<file path="config.mk">
export PLATFORM = asap7
export DESIGN_NAME = multicycle_sequencer
export DESIGN_NICKNAME = d
export VERILOG_FILES = /design/src/rtl/multicycle_sequencer.sv
export SDC_FILE = /design/constraint.sdc
export NUM_CORES = 1
export LEC_CHECK = 0
export ABC_CLOCK_PERIOD_IN_PS = 695
export BUFFER_PORTS_ARGS = -buffer_cell BUFx2_ASAP7_75t_R
export CAP_MARGIN = 25
export CORE_MARGIN = 2.5
export CORE_UTILIZATION = 55
export CORNER = WC
export CTS_CLUSTER_SIZE = 40
export DETAILED_ROUTE_END_ITERATION = 16
export PLACE_DENSITY_LB_ADDON = 0.2
export SYNTH_ARGS = -nofsm -noshare
export SYNTH_HDL_FRONTEND = slang
export SYNTH_SLANG_ARGS = --single-unit
</file>
<file path="constraint.sdc">
# times in ps, capacitances in fF
create_clock -name clk -period 695 [get_ports clk]
set_clock_uncertainty 15 [all_clocks]
set_input_delay 34.75 -clock clk [delete_from_list [all_inputs] [get_ports clk]]
set_output_delay 34.75 -clock clk [all_outputs]
set_load 0.5 [all_outputs]
</file>
<file path="src/rtl/multicycle_sequencer.sv">
// multicycle_sequencer: FETCH/DECODE/EXEC/MEM/WB control FSM with retired-instruction counter
module multicycle_sequencer #(
  parameter int CNT_W = 32
) (
  input  logic             clk,
  input  logic             rst_n,
  input  logic [6:0]       opcode,
  input  logic             branch_taken,
  input  logic             imem_ready,
  input  logic             dmem_ready,
  output logic             imem_req,
  output logic             dmem_req,
  output logic             dmem_we,
  output logic             ir_we,
  output logic             pc_we,
  output logic [1:0]       pc_src,
  output logic             reg_we,
  output logic [1:0]       wb_sel,
  output logic             alu_src_b,
  output logic [1:0]       alu_op,
  output logic [2:0]       imm_sel,
  output logic             illegal,
  output logic [2:0]       state,
  output logic [CNT_W-1:0] instret
);
  typedef enum logic [2:0] {
    BOOT   = 3'd0,
    FETCH  = 3'd1,
    DECODE = 3'd2,
    EXEC   = 3'd3,
    MEM    = 3'd4,
    WB     = 3'd5,
    TRAP   = 3'd6
  } state_t;
  localparam logic [6:0] OP_I   = 7'b0010011;
  localparam logic [6:0] OP_LD  = 7'b0000011;
  localparam logic [6:0] OP_R   = 7'b0110011;
  localparam logic [6:0] OP_JAL = 7'b1101111;
  localparam logic [6:0] OP_ST  = 7'b0100011;
  localparam logic [6:0] OP_LUI = 7'b0110111;
  localparam logic [6:0] OP_BR  = 7'b1100011;
  state_t st, nx;
  logic [6:0] opc_q;
  logic is_i, is_ld, is_r, is_jal, is_st, is_lui, is_br;
  function automatic logic [2:0] imm_of(input logic [6:0] op);
    return op == OP_ST  ? 3'b001 :
           op == OP_BR  ? 3'b010 :
           op == OP_LUI ? 3'b011 :
           op == OP_JAL ? 3'b100 : 3'b000;
  endfunction
  function automatic logic legal(input logic [6:0] op);
    return op == OP_I || op == OP_LD || op == OP_R || op == OP_JAL ||
           op == OP_ST || op == OP_LUI || op == OP_BR;
  endfunction
  assign is_i   = opc_q == OP_I;
  assign is_ld  = opc_q == OP_LD;
  assign is_r   = opc_q == OP_R;
  assign is_jal = opc_q == OP_JAL;
  assign is_st  = opc_q == OP_ST;
  assign is_lui = opc_q == OP_LUI;
  assign is_br  = opc_q == OP_BR;
  assign state  = st;
  // state, latched opcode and retire counter; opcode is only captured in DECODE
  always_ff @(posedge clk or negedge rst_n) begin
    if (!rst_n) begin
      st      <= BOOT;
      opc_q   <= '0;
      instret <= '0;
    end else begin
      st      <= nx;
      opc_q   <= st == DECODE ? opcode : opc_q;
      instret <= instret + CNT_W'(pc_we);
    end
  end
  // next state and per-state datapath controls; handshakes act in the cycle they are seen
  always_comb begin
    nx        = st;
    imem_req  = 1'b0;
    dmem_req  = 1'b0;
    dmem_we   = 1'b0;
    ir_we     = 1'b0;
    pc_we     = 1'b0;
    pc_src    = 2'b00;
    reg_we    = 1'b0;
    wb_sel    = 2'b00;
    alu_src_b = 1'b0;
    alu_op    = 2'b00;
    imm_sel   = 3'b000;
    illegal   = 1'b0;
    case (st)
      BOOT: nx = FETCH;
      FETCH: begin
        imem_req = 1'b1;
        ir_we    = imem_ready;
        nx       = imem_ready ? DECODE : FETCH;
      end
      DECODE: begin
        imm_sel = imm_of(opcode);
        nx      = legal(opcode) ? EXEC : TRAP;
      end
      EXEC: begin
        imm_sel   = imm_of(opc_q);
        alu_src_b = is_i | is_ld | is_st;
        alu_op    = is_r ? 2'b10 : is_i ? 2'b11 : is_br ? 2'b01 : 2'b00;
        pc_we     = is_br;
        pc_src    = {1'b0, is_br & branch_taken};
        nx        = is_br ? FETCH : (is_ld | is_st) ? MEM : WB;
      end
      MEM: begin
        dmem_req = 1'b1;
        dmem_we  = is_st;
        pc_we    = is_st & dmem_ready;
        nx       = !dmem_ready ? MEM : is_st ? FETCH : WB;
      end
      WB: begin
        reg_we = 1'b1;
        wb_sel = is_ld ? 2'b01 : is_jal ? 2'b10 : is_lui ? 2'b11 : 2'b00;
        pc_we  = 1'b1;
        pc_src = is_jal ? 2'b10 : 2'b00;
        nx     = FETCH;
      end
      TRAP: illegal = 1'b1;
      default: nx = BOOT;
    endcase
  end
endmodule

</file>
; ---- Yosys cells after proc, flatten, opt, wreduce, memory -nomap -nowiden
; Index checks and enable logic that the tools add are counted.
; W data, S select, Z words.
[classes]
n_addsub = 1
eq_ne = 20
n_mux = 34
bitwise_logic = 5
reduce_logical = 8
[op_table]
columns = op, count
row1 = $eq A7 B6 Y1 const B, 6
row2 = $mux W3, 12
row3 = $add A32 B1 Y32, 1
row4 = $eq A7 B7 Y1 const B, 4
row5 = $mux W2, 9
row6 = $pmux W3 S6, 1
row7 = $eq A7 B2 Y1 const B, 2
row8 = $eq A7 B5 Y1 const B, 2
row9 = $eq A3 B3 Y1 const B, 3
row10 = $mux W1, 9
row11 = $eq A3 B2 Y1 const B, 2
row12 = $logic_or A1 B1 Y1, 6
row13 = $pmux W3 S2, 1
row14 = $pmux W2 S2, 1
row15 = $eq A3 B1 Y1 const B, 1
row16 = $logic_not A3 Y1, 1
row17 = $or A1 B1 Y1, 3
row18 = $pmux W1 S3, 1
row19 = $and A1 B1 Y1, 2
row20 = $reduce_or A2 Y1, 1
[totals]
reg_bits = 42
out_inout_bits = 52
wordCells = 71

; ---- Longest topological paths before layout
; Gate-level depths: netlist of run 1.
[logic_depth]
depth_word = 9
ltp_mapped = 7
depth_no_buf = 6

; ---- Worst setup path after synthesis of run 1
; Ideal clock, no wire load.
[synth_timing]
path_kind = flip-flop to flip-flop
from = reg instret[1]
to = reg instret[31]
setup_ps = 37.2
arrival_time_ps = 482.2
required_ps = 642.8
path_slack_ps = 160.6
path_stages_with_launch = 7
path_buffers = 1
path_cell_list = DFFASRHQNx1 > OR5x1 > OR5x1 > OR3x1 > BUFx6f > OR5x1 > XNOR2x1
[synth_via]
elab_chain_cells = 1
[synth_lines]
columns = item, line
row1 = from (decl), 24  ; output logic [CNT_W-1:0] instret
row2 = from (signal assigned), 72  ; instret <= instret + CNT_W'(pc_we);
row3 = $add A32 B1 Y32, 72
; No other way between the ends.
; A chain may end at the register's enable or synchronous reset.

; ---- Final worst setup path of run 1
[layout_timing]
from = reg st[0] (netlist: state[0])
to = out pc_we
[layout_via]
elab_chain_cells = 2
[layout_lines]
columns = item, line
row1 = from (decl), 42  ; state_t st, nx;
row2 = from (signal assigned), 70  ; st <= nx;
row3 = $eq A3 B3 Y1 / $eq A3 B2 Y1 (equally long branches), 90  ; case (st)
row4 = $pmux W1 S3 (*), 90
row5 = to (decl), 15  ; output logic pc_we,
; Mark *: on every way between the ends. The rest lies on a longest branch, timed or not.

==> results of run 1 <==
## routing by layer
metal | routed length (µm) | vias to the layer above | track usage [%] | part of all wire [%]
M4 | 105 | 45 | 3.14 | 14
M2 | 246 | 1450 | 10.8 | 32
M6 | 0 | 0 | 0 | 0
M1 | - | 1047 | - | -
M5 | 46 | 0 | 1.59 | 6.0
M3 | 372 | 160 | 11.0 | 48
M7 | 0 | - | 0 | 0
## area by class of cell
class,instances,share of cell area [%]
Inverter,47,4.68
Multi-Input combinational cell,152,37.8
Clock buffer,5,0.806
Tap cell,58,3.74
Clock inverter,3,0.677
Sequential cell,42,35.2
Tie cell,42,4.06
Timing Repair Buffer,81,13.1
## layout by cell type, fill, tap and decap left out
master,count
OA21x2,5
INVx6,1
AO21x1,8
INVx1,44
OR4x1,15
AO221x1,1
OA211x2,3
NAND2x1,8
AND3x1,14
AND4x1,3
AO32x1,1
AND2x2,10
DFFASRHQNx1,42
INVx5,1
OR3x1,19
OAI21x1,3
AOI211x1,1
OR5x1,17
AOI221x1,1
INVx2,2
INVx3,1
XNOR2x1,6
TIEHIx1,42
AND5x1,2
XNOR2x2,25
AO22x1,1
AOI21x1,1
NOR2x1,6
INVx4,1
OR2x2,2
BUFx2,86
## repair_timing
| action | 4_1_cts | 5_1_grt |
|---|---|---|
| hold buffers | 14 | 1 |
| setup buffers | 0 | 0 |
| endpoints found under the setup margin | 0 | 0 |
| endpoints found under the hold margin | 21 | 11 |
## worst reg2reg max path, stage by stage, from the launching register on
cell         delay [ps]
DFFASRHQNx1         152
INVx3                35
AND3x1               71
AOI221x1             45
BUFx2                90
OR5x1                99
XNOR2x2              46
## power by group
| part | internal (W) | switching, W | leakage [nW] |
|---|---|---|---|
| Sequential | 0.0000541 | 0.0000153 | 86.5 |
| Combinational | 0.0000304 | 0.0000315 | 401 |
| Clock | 0.00000822 | 0.0000200 | 10.0 |
## worst paths after layout
check	from	to	slack (ps)	cells after the start
worst max-delay path	state[0]$_DFFE_PN0N_	pc_we	94	6
worst min-delay path	opcode[5]	state[0]$_DFFE_PN0N_	7	4
worst max register to register	state[0]$_DFFE_PN0N_	instret[4]$_DFF_PN0_	115	6
worst min register to register	instret[31]$_DFF_PN0_	instret[31]$_DFF_PN0_	84	2
max in group asynchronous	rst_n	opc_q[1]$_DFFE_PN0P_	545	5
min in group asynchronous	rst_n	instret[13]$_DFF_PN0_	23	5
## cells by family after synthesis
logic type,after synthesis,synth area share (%)
AND/OR/NAND/NOR,96,25.5
XOR/XNOR,31,14.0
other,1,0.121
flip-flops,42,44.1
AO/OA/AOI/OAI,25,7.75
buffers and inverters,59,8.48
## stage by stage
step / cells / hold slack, ps / area [µm²] / total power, W
floorplan: 295 / -8.50 / 37.9 / 0.000117
global placement: 407 / 32.1 / 43.4 / 0.000131
detailed placement: 407 / 32.2 / 43.4 / 0.000132
CTS: 429 / 0.152 / 45.1 / 0.000161
global route: 430 / 4.94 / 45.2 / 0.000168
finish: 430 / 6.97 / 45.2 / 0.000160
## registers in the layout (all words and copies together) (netlist names)
name,cells
state,3
opc_q,7
instret,32
==> out/results.tsv, run 1 <==
metric	value	unit
status	completed	
Cell Area, Synth	36.1	µm²
Pwr Density	3540	mW/mm²
WP data required	645	ps
synthesized netlist cell count	254	
CP max-delay cell	DFFASRHQNx1	
die area	172	µm²
Static Leakage	498	nW
Synth area leader	DFFASRHQNx1	
Tot GR Track Use	5.43	%
main area contributors after synthesis	DFFASRHQNx1, XNOR2x2, OR5x1	
Synth top cells by count	INVx1, DFFASRHQNx1, XNOR2x2	
CTS sink count	42	
layout cell share with drive strength beyond 1	36.8	%
CP delay by family, top	buffers and inverters	
drt pass-1 iters	2	
Synth Flop Type	DFFASRHQNx1	
Max VDD drop	1520	µV
Util after Layout	71.8	%
RSZ-0062 raised after global routing	false	
Root Buffer	BUFx2	
most frequent cell after synthesis	INVx1	
final hold vios	0	
area occupied by multi-input gates	17.1	µm²
Async SR Flop Fraction	100	%
Critical Path Max Stage Delay	152	ps
detailed-route via count	2702	
Least-Margin Pin Slew	205	ps
TritonCTS clock tree	done	
worst-path fanout max	33	
Die Span Y	13.1	µm
clock slew at reported path FFs	66	ps
Routed WL	769	µm
post-synth cell types	29	
pins over their slew limit	0	
post-route ant nets	0	
Area Overhead vs Synth	25.2	%
Clock H-tree levels	2	
nets@finish	383	
global route overflow	0	
Crit. End Element	output port	
Detailed Route Iter0 Violations	109	
Avg Cell Area, Syn	0.142	µm²
drc violations	0	
Worst EP arrival	551	ps
Seq cells post-synth	42	
post-CTS sizing	0	
Synth warnings	1	
Max-cap violations	0	
gpl congestion	0.582	
upper clock frequency limit	1.67	GHz
Final setup viols	0	
number of global-route vias before repair	2516	
largest net degree at the start of global routing	34	
share of the synthesized area in the top cell type	44.1	%
Post-Route Setup TNS	0	ps
Hold Crit Class	primary input to flip-flop	
site row count	29	
Register Area	15.9	µm²
final worst slack	94.5	ps
antenna fix cells	0	
Die Span X	13.1	µm
CTS Buf Count	5	
Vias/cell	6.28	
Critical Path, Cell by Cell	INVx3 > AND3x1 > AOI221x1 > BUFx2 > INVx1 > BUFx2	
later-pin clock latency in the skew report	83	ps
IO Port Bufs	63	
initial core utilization	57.3	%
Avg WL per Cell	1.79	µm
fin crit share	86.4	%
fillers	367	
Rel. slew slack	35.9	%
CTS max path bufs	2	
Crit Path Category	flip-flop to output port	
Buf+Inv Stages, Crit Path	4	
CP Launch Type	flip-flop	
first-pass GRT wire length	1220	µm
critical path's most frequent cell	BUFx2	
pre-CTS WS	133	ps
placed wire-length estimate	620	µm
Top Ports	64	
register area share after synthesis	44.1	%
core area	63.0	µm²
Final min period	601	ps
Power figures use the tool's default switching activity.
==> run 2, diff against run 1 <==
Settings changed: ABC_CLOCK_PERIOD_IN_PS 695 to 580.
Clock period 695 ps to 580 ps, I/O delays scaled along.
==> out/results.tsv, run 2 (same netlist as run 1, synthesis figures left out) <==
metric	value	unit	change
Placed Area	44.2	µm²	+1.8%
CTS sink count	42		unchanged
Routed WL	795	µm	+3.4%
Crit Path Category	flip-flop to flip-flop		
nets@finish	394		+2.9%
Static Leakage	515	nW	+3.6%
Post-CTS Setup Bufs	0		unchanged
pre-CTS WS	28.4	ps	-104 ps
Max-cap violations	0		unchanged
worst-path fanout max	9		-73%
Die Span X	13.1	µm	unchanged
Least-Margin Pin Slew	166	ps	-39.3 ps
antenna fix cells	0		unchanged
Max VDD drop	1390	µV	-8.9%
DR WL M4	108	µm	+2.9%
status	completed		
CP max-delay cell	DFFASRHQNx1		
die area	172	µm²	unchanged
CP Launch Type	flip-flop		
drt pass-1 iters	3		+1
Routed M2 length	261	µm	+6.1%
Rel. slew slack	48.2	%	+12 points
Hold Crit Class	primary input to async pin		
TritonCTS clock tree	done		
initial core utilization	57.3	%	unchanged
largest register by flop count	instret		
layout cell share with drive strength beyond 1	38.6	%	+1.8 points
Root Buffer	BUFx2		
most common cell after layout, fill and taps aside	BUFx2		
Tot GR Track Use	5.63	%	+0.20 points
DR WL M3	378	µm	+1.6%
core area	63.0	µm²	unchanged
Detailed Route Iter0 Violations	116		+6.4%
later-pin clock latency in the skew report	81	ps	-2 ps
clock slew at reported path FFs	60	ps	-7 ps
first-pass GRT wire length	1260	µm	+3.4%
fin cells	441		+2.6%
Pwr Density	4400	mW/mm²	+24%
final hold vios	0		unchanged
CTS max path bufs	2		unchanged
Top Ports	64		unchanged
Final min period	566	ps	
max reg flops	32		unchanged
post-route ant nets	0		unchanged
largest net degree at the start of global routing	34		unchanged
Finished Cell Area	46.2	µm²	+2.2%
Crit. End Element	flip-flop		
global route overflow	0		unchanged
Vias/cell	6.38		+1.6%
most frequent cells in the layout	BUFx2, INVx1, DFFASRHQNx1, TIEHIx1, XNOR2x2		
Final setup viols	0		unchanged
fillers	358		-2.5%
final worst slack	13.9	ps	-80.5 ps
drc violations	0		unchanged
Critical Path, Cell by Cell	OR5x1 > OR5x1 > OR3x1 > BUFx2 > OR3x1 > XNOR2x2		
Critical Path Max Stage Delay	117	ps	-36 ps
Area Overhead vs Synth	28.0	%	
pins over their slew limit	0		unchanged
WP data required	621	ps	-24 ps
fin crit share	97.6	%	
upper clock frequency limit	1.77	GHz	
placed cells	417		+2.5%
RSZ-0062 raised after global routing	false		
Die Span Y	13.1	µm	unchanged
CTS Buf Count	5		unchanged
number of global-route vias before repair	2609		+3.7%
Worst EP arrival	607	ps	+57 ps
site row count	29		unchanged
cell count of the worst reg-to-reg path	6		unchanged
Avg WL per Cell	1.80	µm	+0.80%
IO Port Bufs	63		unchanged
gpl congestion	0.551		-5.3%
Clock H-tree levels	2		unchanged
detailed-route via count	2815		+4.2%
Post-Route Setup TNS	0	ps	unchanged
placed wire-length estimate	633	µm	+2.1%
## run 2: cell count changes in the layout (fill, tap and decap cells not counted), sizes merged
cell  delta
BUF     +13
INV      -2
## run 2: metrics by stage
stage	hold WS, ps	power (W)	util [%]
floorplan	-14.2	0.000140	-
global placement	50.5	0.000163	70.2
detailed placement	50.9	0.000164	70.2
CTS	5.28	0.000204	73.2
global route	5.89	0.000213	73.4
finish	11.6	0.000204	73.4
## run 2: critical path: cells and delay by family, from the launching register on
family,cells,cell delay [ps]
flip-flops,1,117
AND/OR/NAND/NOR,4,309
XOR/XNOR,1,45
buffers and inverters,1,54
## run 2: final timing paths
kind | startpoint | to | slack (ps)
worst max-delay path | instret[12]$_DFF_PN0_ | instret[26]$_DFF_PN0_ | 14
min in group clk | opcode[5] | state[2]$_DFFE_PN0N_ | 13
worst max register to register | instret[12]$_DFF_PN0_ | instret[26]$_DFF_PN0_ | 14
worst min-delay path | rst_n | instret[3]$_DFF_PN0_ | 12
max in group asynchronous | rst_n | instret[23]$_DFF_PN0_ | 478
worst min register to register | instret[31]$_DFF_PN0_ | instret[31]$_DFF_PN0_ | 85
## run 2: final cells by class
class | count | area [µm²] | area share (%)
clock inverter | 1 | 0.0875 | 0.189
inverter | 47 | 2.11 | 4.57
tap | 58 | 1.69 | 3.66
sequential | 42 | 15.9 | 34.4
tie | 42 | 1.84 | 3.97
clock buffer | 7 | 0.744 | 1.61
multi-input combinational | 152 | 17.1 | 36.9
timing repair buffer | 92 | 6.75 | 14.6
## run 2: power breakdown
part	internal [W]	leakage, nW	switching, W
Sequential	0.0000647	86.5	0.0000115
Combinational	0.0000415	415	0.0000457
Clock	0.0000179	13.7	0.0000218
Total	0.000124	515	0.0000790
## run 2: layer usage
layer	track usage, %	part of all wire, %
M7	0	0
M6	0	0
M5	1.64	5.9
M4	3.45	14
M3	11.2	48
M2	11.3	33
## run 2: timing repair
item,4_1_cts,5_1_grt
hold buffers,15,1
setup endpoints to repair,0,0
hold endpoints to repair,34,1
gates resized for setup,0,0
==> run 3, diff against run 2 <==
Settings changed: CORE_UTILIZATION 55 to 40.
==> out/results.tsv, run 3 (same netlist as run 1, synthesis figures left out) <==
metric	value	unit	change
combinational power share	44.6	%	+1.6 points
IO Port Bufs	63		unchanged
Post-Route Setup TNS	0	ps	unchanged
Worst EP arrival	592	ps	-16 ps
detailed-route via count	2780		-1.2%
most common cell after layout, fill and taps aside	BUFx2		
global route overflow	0		unchanged
Crit. End Element	flip-flop		
CTS sink count	42		unchanged
most frequent cells in the layout	BUFx2, INVx1, DFFASRHQNx1, TIEHIx1, XNOR2x2		
worst-path fanout max	12		+3
first-pass GRT wire length	1290	µm	+2.4%
status	completed		
Tot GR Track Use	4.64	%	-0.99 points
core area	86.8	µm²	+38%
gpl congestion	0.519		-5.7%
Root Buffer	BUFx2		
final hold vios	0		unchanged
fillers	498		+39%
drt pass-1 iters	2		-1
critical path's most frequent cell	OR5x1		
Crit Path Category	flip-flop to flip-flop		
fin crit share	95.0	%	-2.6 points
Finished Cell Area	46.3	µm²	about the same
Buf+Inv Stages, Crit Path	0		-1
Die Span X	14.5	µm	+11%
Area Overhead vs Synth	28.2	%	about the same
TritonCTS clock tree	done		
CTS Buf Count	5		unchanged
Pwr Density	4210	mW/mm²	-4.3%
Flop pwr share	39.4	%	+1.9 points
drc violations	0		unchanged
final worst slack	28.9	ps	+15.0 ps
Static Leakage	510	nW	-1.1%
Rel. slew slack	30.6	%	-18 points
placed wire-length estimate	635	µm	+0.33%
RSZ-0062 raised after global routing	false		
largest net degree at the start of global routing	34		unchanged
antenna fix cells	0		unchanged
Detailed Route Iter0 Violations	27		-77%
Placed Area	44.4	µm²	+0.49%
Register Area	15.9	µm²	unchanged
Switching Power	0.0000781	W	-1.1%
largest register by flop count	instret		
CP max-delay cell	DFFASRHQNx1		
CP Launch Type	flip-flop		
Max VDD drop	1400	µV	+1.2%
Max-cap violations	0		unchanged
post-CTS sizing	0		unchanged
Vias/cell	6.16		-3.4%
clock slew at reported path FFs	57	ps	-3 ps
upper clock frequency limit	1.81	GHz	+2.7%
WP data required	621	ps	about the same
Die Span Y	14.5	µm	+11%
later-pin clock latency in the skew report	80	ps	about the same
area occupied by multi-input gates	17.1	µm²	unchanged
Sw Ratio	40.1	%	+1.3 points
Least-Margin Pin Slew	222	ps	+56.1 ps
nets@finish	394		unchanged
clock network power share	16.0	%	-3.5 points
pins over their slew limit	0		unchanged
CTS max path bufs	2		unchanged
Avg WL per Cell	1.78	µm	-1.1%
Final setup viols	0		unchanged
Clock H-tree levels	2		unchanged
Final min period	551	ps	-15.0 ps
Hold Crit Class	primary input to flip-flop		
pre-CTS WS	37.7	ps	+9.27 ps
site row count	34		+17%
post-route ant nets	0		unchanged
Top Ports	64		unchanged
Critical Path Max Stage Delay	114	ps	-3 ps
Critical Path, Cell by Cell	OR5x1 > OR5x1 > OR3x1 > OR5x1 > XNOR2x2		
hold-fix buffers at CTS	17		+2
die area	210	µm²	+22%
initial core utilization	41.6	%	-16 points
number of global-route vias before repair	2548		-2.3%
max reg flops	32		unchanged
layout cell share with drive strength beyond 1	38.6	%	unchanged
Internal	0.000116	W	-6.3%
CP delay by family, top	simple AND/OR/NAND/NOR gates		
Routed WL	804	µm	+1.1%
Post-CTS Setup Bufs	0		unchanged
run 3: cell count changes in the layout (fill, tap and decap cells not counted):
cell / change
INVx4: -1
INVx3: +1
BUFx2: +2
BUFx8: -1
BUFx10: -1
run 3: layout make-up:
cell class              instances  share of cell area (%)
repair buffers                 92                    14.6
clock inverters                 1                   0.158
inverters                      47                    4.57
clock buffers                   7                    1.10
tie cells                      42                    3.97
multi-input cells             152                    36.9
well taps                      68                    4.29
flip-flops and latches         42                    34.4
run 3: power groups by stage:
stage | Clock [W] | Combinational, W | Sequential, W
detailed placement | 0 | 0.0000860 | 0.0000784
finish | 0.0000312 | 0.0000869 | 0.0000769
global placement | 0 | 0.0000857 | 0.0000785
floorplan | 0 | 0.0000614 | 0.0000782
global route | 0.0000338 | 0.0000926 | 0.0000779
CTS | 0.0000321 | 0.0000877 | 0.0000768
run 3: path summary, 6_finish.rpt:
check	endpoint	from	slack, ps	cells after the start
setup / recovery	instret[25]$_DFF_PN0_	instret[12]$_DFF_PN0_	29	5
hold / removal	state[1]$_DFFE_PN0N_	imem_ready	9	4
setup reg to reg	instret[25]$_DFF_PN0_	instret[12]$_DFF_PN0_	29	5
hold reg to reg	instret[31]$_DFF_PN0_	instret[31]$_DFF_PN0_	83	2
max in group asynchronous	instret[15]$_DFF_PN0_	rst_n	426	5
min in group asynchronous	opc_q[5]$_DFFE_PN0P_	rst_n	23	5
run 3: per-stage QoR:
stage / cells / power [W] / hold slack (ps) / utilization [%]
after floorplan: 295 / 0.000140 / -14.2 / -
after global placement: 426 / 0.000164 / 56.4 / 51.2
after detailed placement: 426 / 0.000164 / 55.9 / 51.2
after CTS: 451 / 0.000197 / 7.27 / 53.3
after global routing: 451 / 0.000204 / 3.74 / 53.3
final: 451 / 0.000195 / 9.41 / 53.3
run 3: per-layer routing:
layer,vias to the layer above,track usage (%),wire length [µm]
M7,-,0,0
M6,0,0,0
M5,0,1.77,41
M4,44,1.80,69
M3,166,9.73,408
M2,1501,9.21,285
M1,1069,-,-
run 3: tightest hold or removal path, delay by kind of cell:
family	cells	cell delay, ps
buffers and inverters	2	50
and+or+nand+nor	1	31
AOI/OAI and AO/OA	1	27
